[src/rtl/reg_bank_sb.sv]
// reg_bank_sb: sixteen 16-bit registers with a per-register pending scoreboard; REG_BANK_R0_ZERO_EN hardwires r0 to zero.
// Latency: writeback data and pending updates are visible 1 cycle after the edge; iss_ready is combinational.
// Backpressure: iss_ready drops on a WAW hazard unless a same-cycle writeback retires that destination.
module reg_bank_sb (
    input  logic        clk,
    input  logic        reset_n,
    input  logic        wb_valid,
    input  logic [3:0]  wb_addr,
    input  logic [15:0] wb_data,
    input  logic        iss_valid,
    input  logic [3:0]  iss_dest,
    output logic        iss_ready,
    output logic [15:0] r0,
    output logic [15:0] r1,
    output logic [15:0] r2,
    output logic [15:0] r3,
    output logic [15:0] r4,
    output logic [15:0] r5,
    output logic [15:0] r6,
    output logic [15:0] r7,
    output logic [15:0] r8,
    output logic [15:0] r9,
    output logic [15:0] r10,
    output logic [15:0] r11,
    output logic [15:0] r12,
    output logic [15:0] r13,
    output logic [15:0] r14,
    output logic [15:0] r15,
    output logic [15:0] pending
);

    logic [15:0] rf_q [16];
    logic [15:0] pend_q;
    logic [15:0] pend_d;
    logic        wb_hit;
    logic        iss_acc;
    logic        wb_en;
    logic        iss_set;

    // Readiness looks only at the scoreboard and the writeback port, never at iss_valid.
    assign wb_hit    = wb_valid && (wb_addr == iss_dest);
    assign iss_ready = !pend_q[iss_dest] || wb_hit;
    assign iss_acc   = iss_valid && iss_ready;

`ifdef REG_BANK_R0_ZERO_EN
    assign wb_en   = wb_valid && (wb_addr != 4'd0);
    assign iss_set = iss_acc && (iss_dest != 4'd0);
`else
    assign wb_en   = wb_valid;
    assign iss_set = iss_acc;
`endif

    // Set is applied after clear so a same-register issue keeps the bit pending.
    always_comb begin
        pend_d = pend_q;
        if (wb_en) begin
            pend_d[wb_addr] = 1'b0;
        end
        if (iss_set) begin
            pend_d[iss_dest] = 1'b1;
        end
    end

    always_ff @(posedge clk or negedge reset_n) begin
        if (!reset_n) begin
            pend_q <= 16'h0000;
        end else begin
            pend_q <= pend_d;
        end
    end

    always_ff @(posedge clk or negedge reset_n) begin
        if (!reset_n) begin
            for (int i = 0; i < 16; i++) begin
                rf_q[i] <= 16'h0000;
            end
        end else if (wb_en) begin
            rf_q[wb_addr] <= wb_data;
        end
    end

`ifdef REG_BANK_R0_ZERO_EN
    assign r0 = 16'h0000;
`else
    assign r0 = rf_q[0];
`endif
    assign r1      = rf_q[1];
    assign r2      = rf_q[2];
    assign r3      = rf_q[3];
    assign r4      = rf_q[4];
    assign r5      = rf_q[5];
    assign r6      = rf_q[6];
    assign r7      = rf_q[7];
    assign r8      = rf_q[8];
    assign r9      = rf_q[9];
    assign r10     = rf_q[10];
    assign r11     = rf_q[11];
    assign r12     = rf_q[12];
    assign r13     = rf_q[13];
    assign r14     = rf_q[14];
    assign r15     = rf_q[15];
    assign pending = pend_q;

endmodule

[config.mk]
export PLATFORM = ihp-sg13g2
export DESIGN_NAME = reg_bank_sb
export DESIGN_NICKNAME = d
export VERILOG_FILES = /design/src/rtl/reg_bank_sb.sv
export SDC_FILE = /design/constraint.sdc
export NUM_CORES = 1
export LEC_CHECK = 0
export ABC_AREA = 1
export BUFFER_PORTS_ARGS = -buffer_cell sg13g2_buf_2
export CORE_ASPECT_RATIO = 1.4
export CORE_MARGIN = 17
export CORE_UTILIZATION = 32
export DETAILED_ROUTE_END_ITERATION = 10
export PLACE_DENSITY = 0.5
export SLEW_MARGIN = 20
export SYNTH_ARGS = -nofsm -noshare
export SYNTH_HDL_FRONTEND = slang
export SYNTH_SLANG_ARGS = --single-unit
[constraint.sdc]
create_clock -name clk -period 1.4 [get_ports clk]
set_input_delay 0.21 -clock clk [delete_from_list [all_inputs] [get_ports clk]]
set_output_delay 0.21 -clock clk [all_outputs]
set_load 0.05 [all_outputs]
**Word level (Yosys, flattened, before mapping)**

Cells that the tools add are included.

- Output and inout bits: 273
- Input port bits: 28
- Word-level logic and storage cells: 46
- Bits in registers: 272

- Multiplexer cells: 11
- Reduce and logical (&&, ||, !) cells: 7
- Bitwise operators: 4
- Equal/unequal tests: 1
- Magnitude comparators: 6

Operators with widths:

| operator | number |
|---|---|
| $bwmux 256 | 1 |
| $demux 16 s4 | 1 |
| $mux 16 | 3 |
| $and 16x16->16 | 1 |
| $not 16->16 | 1 |
| $or 16x16->16 | 1 |
| $lt 4x5->1 const B | 2 |
| $demux 1 s4 | 2 |
| $ge 4x1->1 const B | 2 |
| $ge 5x5->1 const B | 1 |
| $logic_and 1x1->1 | 5 |
| $lt 5x1->1 const B | 1 |
| $not 4->5 | 1 |
| $bmux 1 s4 | 1 |
| $eq 4x4->1 | 1 |
| $mux 1 | 3 |
| $logic_not 1->1 | 1 |
| $logic_or 1x1->1 | 1 |

**Depth between registers and ports, before layout**

Gate-level depths: netlist of run 1.

- Depth in word-level cells: 9
- Depth in mapped cells: 13
- Mapped depth without buffers: 11

**Least setup slack after synthesis of run 1**

OpenSTA, ideal clock, no wires.

- Kind: register to output
- From: reg pend_q[15] (netlist: pending[15])
- To: out iss_ready
- Cell stages (with the launch flop): 9
- Arrival: 0.868 ns
- Slack: 0.322 ns
- Data required time: 1.190 ns
- Buffers on the path: 1
- Cells stage by stage: dfrbpq_1 -> nand3_1 -> nand2_2 -> nor2_2 -> nor2_2 -> nor2_2 -> nand2_2 -> nand2_2 -> buf_8

- Cells in the longest elaborated chain, start to end: 4

RTL lines:

| element | RTL line | RTL |
|---|---|---|
| start: declaration | 33 | `logic [15:0] pend_q;` |
| start signal: assignment | 68 | `pend_q <= pend_d;` |
| $bmux 1 s4 | 42 | `assign iss_ready = !pend_q[iss_dest] \|\| wb_hit;` |
| $mux 1 (not written as such) | 42 |  |
| $logic_not 1->1 | 42 |  |
| $logic_or 1x1->1 | 42 |  |
| end: declaration | 12 | `output logic iss_ready,` |

Every way passes these cells. The select of a mux whose other input is x is not followed.

**Worst setup path in the final report of run 1**

- From: reg pend_q[2] (netlist: pending[2])
- To: out iss_ready

Same word-level chain as after synthesis.

==> results_dict.tcl, run 1 <==
set metrics [dict create \
    yosysTopAreaCell "dfrbpq_1" \
    yosysSeqAreaShare 0.6800 \
    worstPathMaxFanout 5 \
    min_delay_path_depth 3 \
    rsz0062_at_grt "false" \
    num_io_pins 301 \
    cp.arrival_ps 1050 \
    fp.dieArea_sq_mm 0.07946 \
    gp_congestion 0.5378 \
    end_kind "output port" \
    fill_cells 3653 \
    initial_core_util 0.3267 \
    dr.first_iter.drc_count 422 \
    max_freq_mhz 792.9 \
    synth_most_common_cell "dfrbpq_1" \
    overflow 0 \
    routedLengthmetal2_microns 28680 \
    netlist.area_leader.share 0.6800 \
    ys.warnings.count 1 \
    ys.flop_type "dfrbpq_1" \
    core_area_sq_mm 0.05998 \
    slew_headroom 0.8540 \
    syn_inst 1027 \
    diodes 0 \
    hold_violations 0 \
    clockBufferDepth 3 \
    clock_latency_ps 270 \
    wl_per_cell_microns 36.42 \
    timing_worst_setup_path_type "reg -> out" \
    final_nets 1522 \
    antenna_found_initial 0 \
    drt-total-wl_microns 54550 \
    fp.dieW_microns 243.1 \
    synth_area_leaders "dfrbpq_1 68%, o21ai_1 9.7%, nand2_1 9.2%, nor2_1 2.6%, a21oi_1 2.2%" \
    grt_max_degree 9 \
    root_buffer "buf_16" \
    hpwl_microns 42780 \
    vias 8907 \
    vdd_drop_max_v 0.01508 \
    min_from "iss_valid" \
    grt.total_usage 0.08839 \
    wl_metal3_microns 24950 \
    critical_path_required_ps 1190 \
    cp_slowest_cell "dfrbpq_1" \
    cts.htree.levels 3 \
    tightest_slew_ps 366.2 \
    viasPerCell 5.946 \
    numClockSinks 272 \
    syn_nets 1055 \
    ys_ff_latch 272 \
    power_density_mw_per_mm2 1025 \
    power_mw 26.29 \
    cts_buffers 43 \
    drive_gt1_frac 0.3051 \
    area_growth_pct 30.96 \
    drc 0 \
    run_status "finished, final reports clean" \
    min_to "pending[3]" \
    fin_util 0.4278 \
    fin_skew_ps 5.372 \
    maxCapViolCount 0 \
    synthTopCellsByCount "272 x dfrbpq_1, 249 x nand2_1, 210 x o21ai_1" \
    synth.distinct_cells 21 \
    post-cts-setup-buffers 0 \
    cts_tree "built" \
    hp-class "in -> reg" \
    slowest_delay_ps 200 \
    path_common_cell "nand2_2" \
    cellLeakagePower_nw 2318 \
    dr.pass1.iters 5 \
    die_y_microns 326.8 \
    period_needed_ps 1261 \
    reg2reg_from "pending[2]" \
    rr_worst_depth 10 \
    rows 76 \
    fin_setup_tns_ps 0 \
    drv_fanout 0 \
    grt_pass1_wl_microns 77340 \
    reg2reg_to "pending[15]" \
    postRouteAntennaNets 0 \
    wl_metal4_microns 920 \
    syn_area_sq_mm 0.01960 \
    fin_crit_sh 0.9009 \
    start_kind "flop" \
    io_buffers 300 \
    setup_violations 0 \
    slew_violations 0 \
    syn_area_per_cell_sq_um 19.08 \
    crit_chain "nand3_1, nand2_1, nor2_2, nor2b_2, nor2_1, nand2_2, nand2_2, buf_4" \
    taps 0 \
    clk_pin_slew_ps 30 \
    grt_pass1_vias 9189 \
    r2r_slack_ps 360 \
]
## how the worst max path moves through the flow
stage	startpoint	end	slack (ps)	cells after the start
detailed placement	wb_addr[1]	r9[2]	80	9
global route	pending[7]	iss_ready	6	8
global placement	wb_addr[1]	r9[2]	100	9
finish	pending[2]	iss_ready	140	8
CTS	pending[11]	iss_ready	50	8
floorplan	pending[15]	iss_ready	320	8
## per-layer routing
metal,vias up,track usage,share of wire
Metal1,4551,-,-
Metal2,4266,0.2144,0.53
Metal3,90,0.1445,0.46
Metal4,0,0.0008028,0.017
Metal5,-,0,0
## cells in the final DEF (no fill, tap or decap)
cell / Yosys / layout
nand2b_2: 1 / 1
buf_4: 3 / 22
inv_4: 1 / 1
nor2_1: 70 / 70
a21oi_1: 48 / 48
o21ai_1: 210 / 210
inv_1: 28 / 28
nor2_2: 12 / 12
nand3_1: 26 / 26
nor2b_1: 2 / 2
dfrbpq_1: 272 / 271
buf_1: 38 / 131
a22oi_1: 3 / 3
nand2_2: 24 / 24
nand2b_1: 3 / 3
buf_16: 1 / 49
nor3_2: 3 / 3
nand2_1: 249 / 249
dfrbpq_2: 0 / 1
buf_8: 1 / 9
nor2b_2: 1 / 1
buf_2: 31 / 334
## kinds of logic (layout without fill, tap and decap cells)
logic type / after synthesis / count (layout) / share of synthesized area
flops: 272 / 272 / 0.6800
compound gates: 261 / 261 / 0.1211
simple gates: 391 / 391 / 0.1564
buf+inv: 103 / 574 / 0.04250
## final cells by class
cell class / count / area, sq um / share of cell area
Sequential cell: 272 / 13330 / 0.5193
Multi-Input combinational cell: 652 / 5438 / 0.2119
Inverter: 29 / 163.3 / 0.006363
Clock buffer: 49 / 2223 / 0.08661
Timing Repair Buffer: 496 / 4512 / 0.1758
## report_power, final
part,switching [mW],total (mW),internal (mW)
Clock,2.44,7.53,5.09
Combinational,3.98,5.40,1.42
Sequential,0.757,13.4,12.6
## per-stage QoR
| step | hold WS (ps) | worst slack, ps | instance area, sq um | std cells |
|---|---|---|---|---|
| 3_5_place_dp | 280.9 | 76.51 | 23430 | 1449 |
| 2_1_floorplan | 307.0 | 321.7 | 19600 | 1027 |
| 3_3_place_gp | 277.6 | 95.96 | 23430 | 1449 |
| 5_1_grt | 127.9 | 6.378 | 25660 | 1498 |
| 6_report | 161.7 | 138.8 | 25660 | 1498 |
| 4_1_cts | 110.9 | 48.55 | 25660 | 1498 |
## critical path, delay by kind of cell, from the launching register on
kind	cells	cell delay [ps]
and+or+nand+nor	7	430
DFF	1	200
buffers and inverters	1	150
## what timing repair did
item,4_1_cts,5_1_grt
gates resized for setup,0,2
setup endpoints to repair,0,1
hold endpoints to repair,0,0
hold buffers,0,0
No activity file was read; power rests on OpenSTA's default activity.
==> run 2: changes to the inputs <==
CORE_ASPECT_RATIO = 0.6   (was 1.4)
==> run 2 against run 1 <==
  * Total power shrank 0.31%
  * Hold slack lost 18 ps
  * Sequential power is essentially flat
  * Critical path type unchanged
  * Largest cell class unchanged
  * Largest power group unchanged
  * Highest routed layer unchanged
==> results_dict.tcl, run 2 (synthesis results as in run 1) <==
set metrics [dict create \
    run_status "finished, final reports clean" \
    drv_fanout 0 \
    core_area_sq_mm 0.06024 \
    ctsHoldBuffers 0 \
    dr.pass1.iters 4 \
    detailedPlace.worstSlack_ps -26.64 \
    critical_path_required_ps 1190 \
    setup_violations 0 \
    drc 0 \
    layout_common_cells "339 x buf_2, 272 x dfrbpq_1, 249 x nand2_1, 210 x o21ai_1, 121 x buf_1" \
    slowest_delay_ps 220 \
    vdd_drop_max_v 0.01769 \
    grt_pass1_wl_microns 77340 \
    grt_pass1_vias 9507 \
    fin_skew_ps 2.600 \
    end_kind "output port" \
    wl_per_cell_microns 36.10 \
    vias 8665 \
    antenna_found_initial 0 \
    maxCapViolCount 0 \
    num_io_pins 301 \
    max_freq_mhz 799.4 \
    gp_congestion 0.5780 \
    cp.arrival_ps 1040 \
    cts_tree "built" \
    drive_gt1_frac 0.3097 \
    hold_violations 0 \
    fp.dieArea_sq_mm 0.07977 \
    power_mw 26.21 \
    cts_buffers 43 \
    grt_max_degree 9 \
    final_nets 1519 \
    register_area_sq_mm 0.01333 \
    slew_headroom 0.8680 \
    postRouteAntennaNets 0 \
    cp_slowest_cell "dfrbpq_1" \
    start_kind "flop" \
    dr.first_iter.drc_count 316 \
    overflow 0 \
    clockBufferDepth 3 \
    numClockSinks 272 \
    worstPathMaxFanout 4 \
    power_density_mw_per_mm2 1020 \
    fill_cells 3642 \
    taps 0 \
    fp.dieW_microns 353.5 \
    cellLeakagePower_nw 2337 \
    grt.total_usage 0.08731 \
    slew_violations 0 \
    initial_core_util 0.3253 \
    final_common_cell "buf_2" \
    period_needed_ps 1251 \
    hp-class "in -> reg" \
    timing.hold.ws_ps 143.6 \
    crit_chain "nand3_1, nand2_1, nor2_2, nor2b_2, nor2_1, nand2_2, nand2_2, buf_4" \
    die_y_microns 225.7 \
    io_buffers 300 \
    tightest_slew_ps 331.0 \
    hpwl_microns 43050 \
    drt-total-wl_microns 53970 \
    area_growth_pct 31.19 \
    clock_latency_ps 270 \
    diodes 0 \
    fin_crit_sh 0.8936 \
    clk_pin_slew_ps 20 \
    rows 50 \
    cts.htree.levels 3 \
    timing_worst_setup_path_type "reg -> out" \
    path_common_cell "nand2_2" \
    root_buffer "buf_16" \
    fin_ws_ps 149.0 \
    viasPerCell 5.796 \
    multi_input_area_sq_mm 0.005438 \
    rsz0062_at_grt "false" \
]
-- run 2: changes by cell type in the layout (fill, tap and decap cells not counted), sizes merged --
cell,before,now
buf,545,542
-- run 2: stage by stage --
stage          instance area (sq um)  cells  TNS (ps)  utilization
6_report                       25710   1495         0       0.4268
5_1_grt                        25710   1495         0       0.4268
4_1_cts                        25690   1493         0       0.4264
3_5_place_dp                   23470   1444    -48.32       0.3895
3_3_place_gp                   23460   1443         0       0.3894
2_1_floorplan                  19600   1027         0            -
-- run 2: layout make-up --
class,count,share of cell area
multi-input combinational,652,0.2115
clock buffer,49,0.08646
timing repair buffer,493,0.1774
inverter,29,0.006352
sequential,272,0.5183
-- run 2: layer usage --
layer / up-vias / track usage / wire (microns)
Metal5: - / 0 / 0
Metal4: 0 / 0 / 382
Metal3: 52 / 0.1689 / 28330
Metal2: 4084 / 0.1805 / 25260
Metal1: 4529 / - / -
-- run 2: worst max-delay path, delay by kind of cell, from the launching register on --
kind,cells,cell delay [ps]
simple gates,7,420
flops,1,220
buf+inv,1,140
-- run 2: repair_timing --
item	CTS	global route
gates resized for setup	0	1
endpoints found under the setup margin	0	1
setup buffers	0	2
-- run 2: path summary, 6_finish.rpt --
kind	start	to	slack, ps	cells after the start
min	wb_data[9]	r5[9]	140	3
min reg2reg	r6[1]	r6[1]	280	2
min in group asynchronous	reset_n	r2[0]	420	2
max	pending[1]	iss_ready	150	8
max reg2reg	pending[1]	pending[11]	200	11
max in group asynchronous	reset_n	r14[4]	580	3
-- run 2: report_power, final --
group	internal (mW)	total, mW	switching (mW)
Sequential	12.6	13.3	0.728
Combinational	1.42	5.38	3.96
Clock	5.09	7.49	2.40
Total	19.1	26.2	7.10
==> run 3: changes to the inputs <==
PLACE_DENSITY = 0.53   (was 0.5)
REMOVE_ABC_BUFFERS = 1   (was not set)
clock period = 1 ns   (was 1.4 ns; I/O delays follow)
==> run 3 against run 2 <==
  * The run now ends with negative setup slack unresolved
  * Sequential power is 40% higher
  * Clock power is 40% higher
  * Cell area is 5.3% higher
  * First-iteration DRC count is 24% higher
  * Non-clock buffer count is 57 higher
  * Sequential share of layout area is 2.5 points lower
  * Clock skew is 1.1 ps lower
  * Count of clock-buffer cells in the layout stayed put
  * Via count is 3.6% higher
  * Total power is 41% higher
  * Wire length is 2.1% lower
  * Critical path type unchanged
  * Critical endpoint unchanged
==> results_dict.tcl, run 3 (synthesis results as in run 1) <==
set metrics [dict create \
    run_status "finished with violations" \
    violations "negative setup slack" \
    clock_latency_ps 260 \
    slew_violations 0 \
    hp-class "in -> reg" \
    crit_chain "nand3_1, nand2_2, nor2_2, nor2_2, nor2_2, nand2_2, nand2_2, buf_8" \
    fin_setup_tns_ps -1272 \
    ctsHoldBuffers 0 \
    core_area_sq_mm 0.06024 \
    crit_buf_inv 1 \
    antenna_found_initial 0 \
    grt_pass1_wl_microns 77960 \
    detailedPlace.worstSlack_ps -191.4 \
    root_buffer "buf_16" \
    cp_slowest_cell "dfrbpq_2" \
    maxCapViolCount 0 \
    initial_core_util 0.3253 \
    slowest_delay_ps 180 \
    drv_fanout 0 \
    end_kind "output port" \
    drt-total-wl_microns 52810 \
    cp.arrival_ps 980 \
    finalNonFillerCells 1552 \
    postRouteAntennaNets 0 \
    crit_family "simple AND/OR/NAND/NOR gates" \
    numClockSinks 272 \
    min_delay_path_depth 3 \
    layout_common_cells "355 x buf_2, 266 x dfrbpq_1, 249 x nand2_1, 210 x o21ai_1, 101 x buf_1" \
    cellLeakagePower_nw 2298 \
    rows 50 \
    tightest_slew_ps 274.9 \
    register_area_sq_mm 0.01334 \
    power_density_mw_per_mm2 1365 \
    hold_violations 0 \
    timing.hold.ws_ps 109.9 \
    io_buffers 300 \
    gp_congestion 0.5784 \
    fill_cells 3503 \
    drive_gt1_frac 0.3524 \
    timing_worst_setup_path_type "reg -> out" \
    cts.htree.levels 3 \
    pwr-share-comb 0.212 \
    hpwl_microns 41670 \
    fp.dieArea_sq_mm 0.07977 \
    wl_per_cell_microns 34.03 \
    grt_pass1_vias 9815 \
    multi_input_area_sq_mm 0.005441 \
    fin_ws_ps -128.3 \
    period_needed_ps 1128 \
    final_nets 1576 \
    fin_util 0.4492 \
    rr_worst_depth 12 \
    rsz0062_at_grt "true" \
    dr.pass1.iters 4 \
    cts_tree "built" \
    fin_area_sq_mm 0.02706 \
    post_dp_cell_area_sq_mm 0.02475 \
    setup_violations 16 \
    clockPowerShare 0.284 \
    worstPathMaxFanout 2 \
    overflow 0 \
    clk_pin_slew_ps 20 \
    slew_headroom 0.8904 \
    fin_crit_sh 1.128 \
    dp_cells 1500 \
    fp.dieW_microns 353.5 \
    critical_path_required_ps 850 \
    fin_skew_ps 1.498 \
    die_y_microns 225.7 \
    diodes 0 \
    seq_power_share 0.505 \
    dr.first_iter.drc_count 393 \
    taps 0 \
    area_growth_pct 38.08 \
    cp.depth 8 \
    start_kind "flop" \
    power_mw 36.94 \
    grt.total_usage 0.08572 \
    cts_buffers 43 \
    vdd_drop_max_v 0.01987 \
    final_common_cell "buf_2" \
    max_freq_mhz 886.3 \
    power_switching_mw 9.987 \
    num_io_pins 301 \
    viasPerCell 5.782 \
    p_sw_frac 0.2703 \
    clockBufferDepth 3 \
    cell_internal_pwr_mw 26.95 \
    drc 0 \
    vias 8973 \
    grt_max_degree 9 \
]
[run 3: changes by cell type in the layout (fill, tap and decap cells not counted), sizes merged]
cell  delta
buf     +57
[run 3: worst paths after layout]
path	end	startpoint	slack (ps)
worst max-delay path	iss_ready	pending[7]	-130
max in group asynchronous	r11[9]	reset_n	400
worst max register to register	pending[5]	pending[2]	-90
min in group asynchronous	r7[1]	reset_n	140
worst min register to register	r4[1]	r4[1]	290
worst min-delay path	r2[11]	wb_data[11]	110
[run 3: area by class of cell]
class	instances	area share
clock buffers	49	0.08214
flip-flops and latches	272	0.4929
multi-input cells	652	0.2011
repair buffers	550	0.2179
inverters	29	0.006035
[run 3: worst reg2reg max path, delay by kind of cell (launching register included)]
kind / cells / stage delay [ps]
flops: 1 / 190
buf+inv: 3 / 270
simple gates: 9 / 520
[run 3: timing repair]
action | CTS | global route
setup endpoints to repair | 10 | 17
setup buffers | 3 | 0
resized for setup | 10 | 3
pin swaps | 8 | 3
[run 3: power by group through the flow]
stage	Sequential (mW)	Combinational (mW)	Clock (mW)
after floorplan	22.1	1.20	0
after global placement	18.8	7.76	0
after detailed placement	18.7	7.84	0
after CTS	18.7	7.91	10.6
after global routing	18.8	8.29	11.0
final	18.6	7.82	10.5
[run 3: routing by layer]
layer | vias to the layer above | global-route usage | wire [microns]
Metal1 | 4654 | - | -
Metal2 | 4268 | 0.1781 | 24840
Metal3 | 51 | 0.1652 | 27790
Metal5 | - | 0 | 0
Metal4 | 0 | 0 | 184
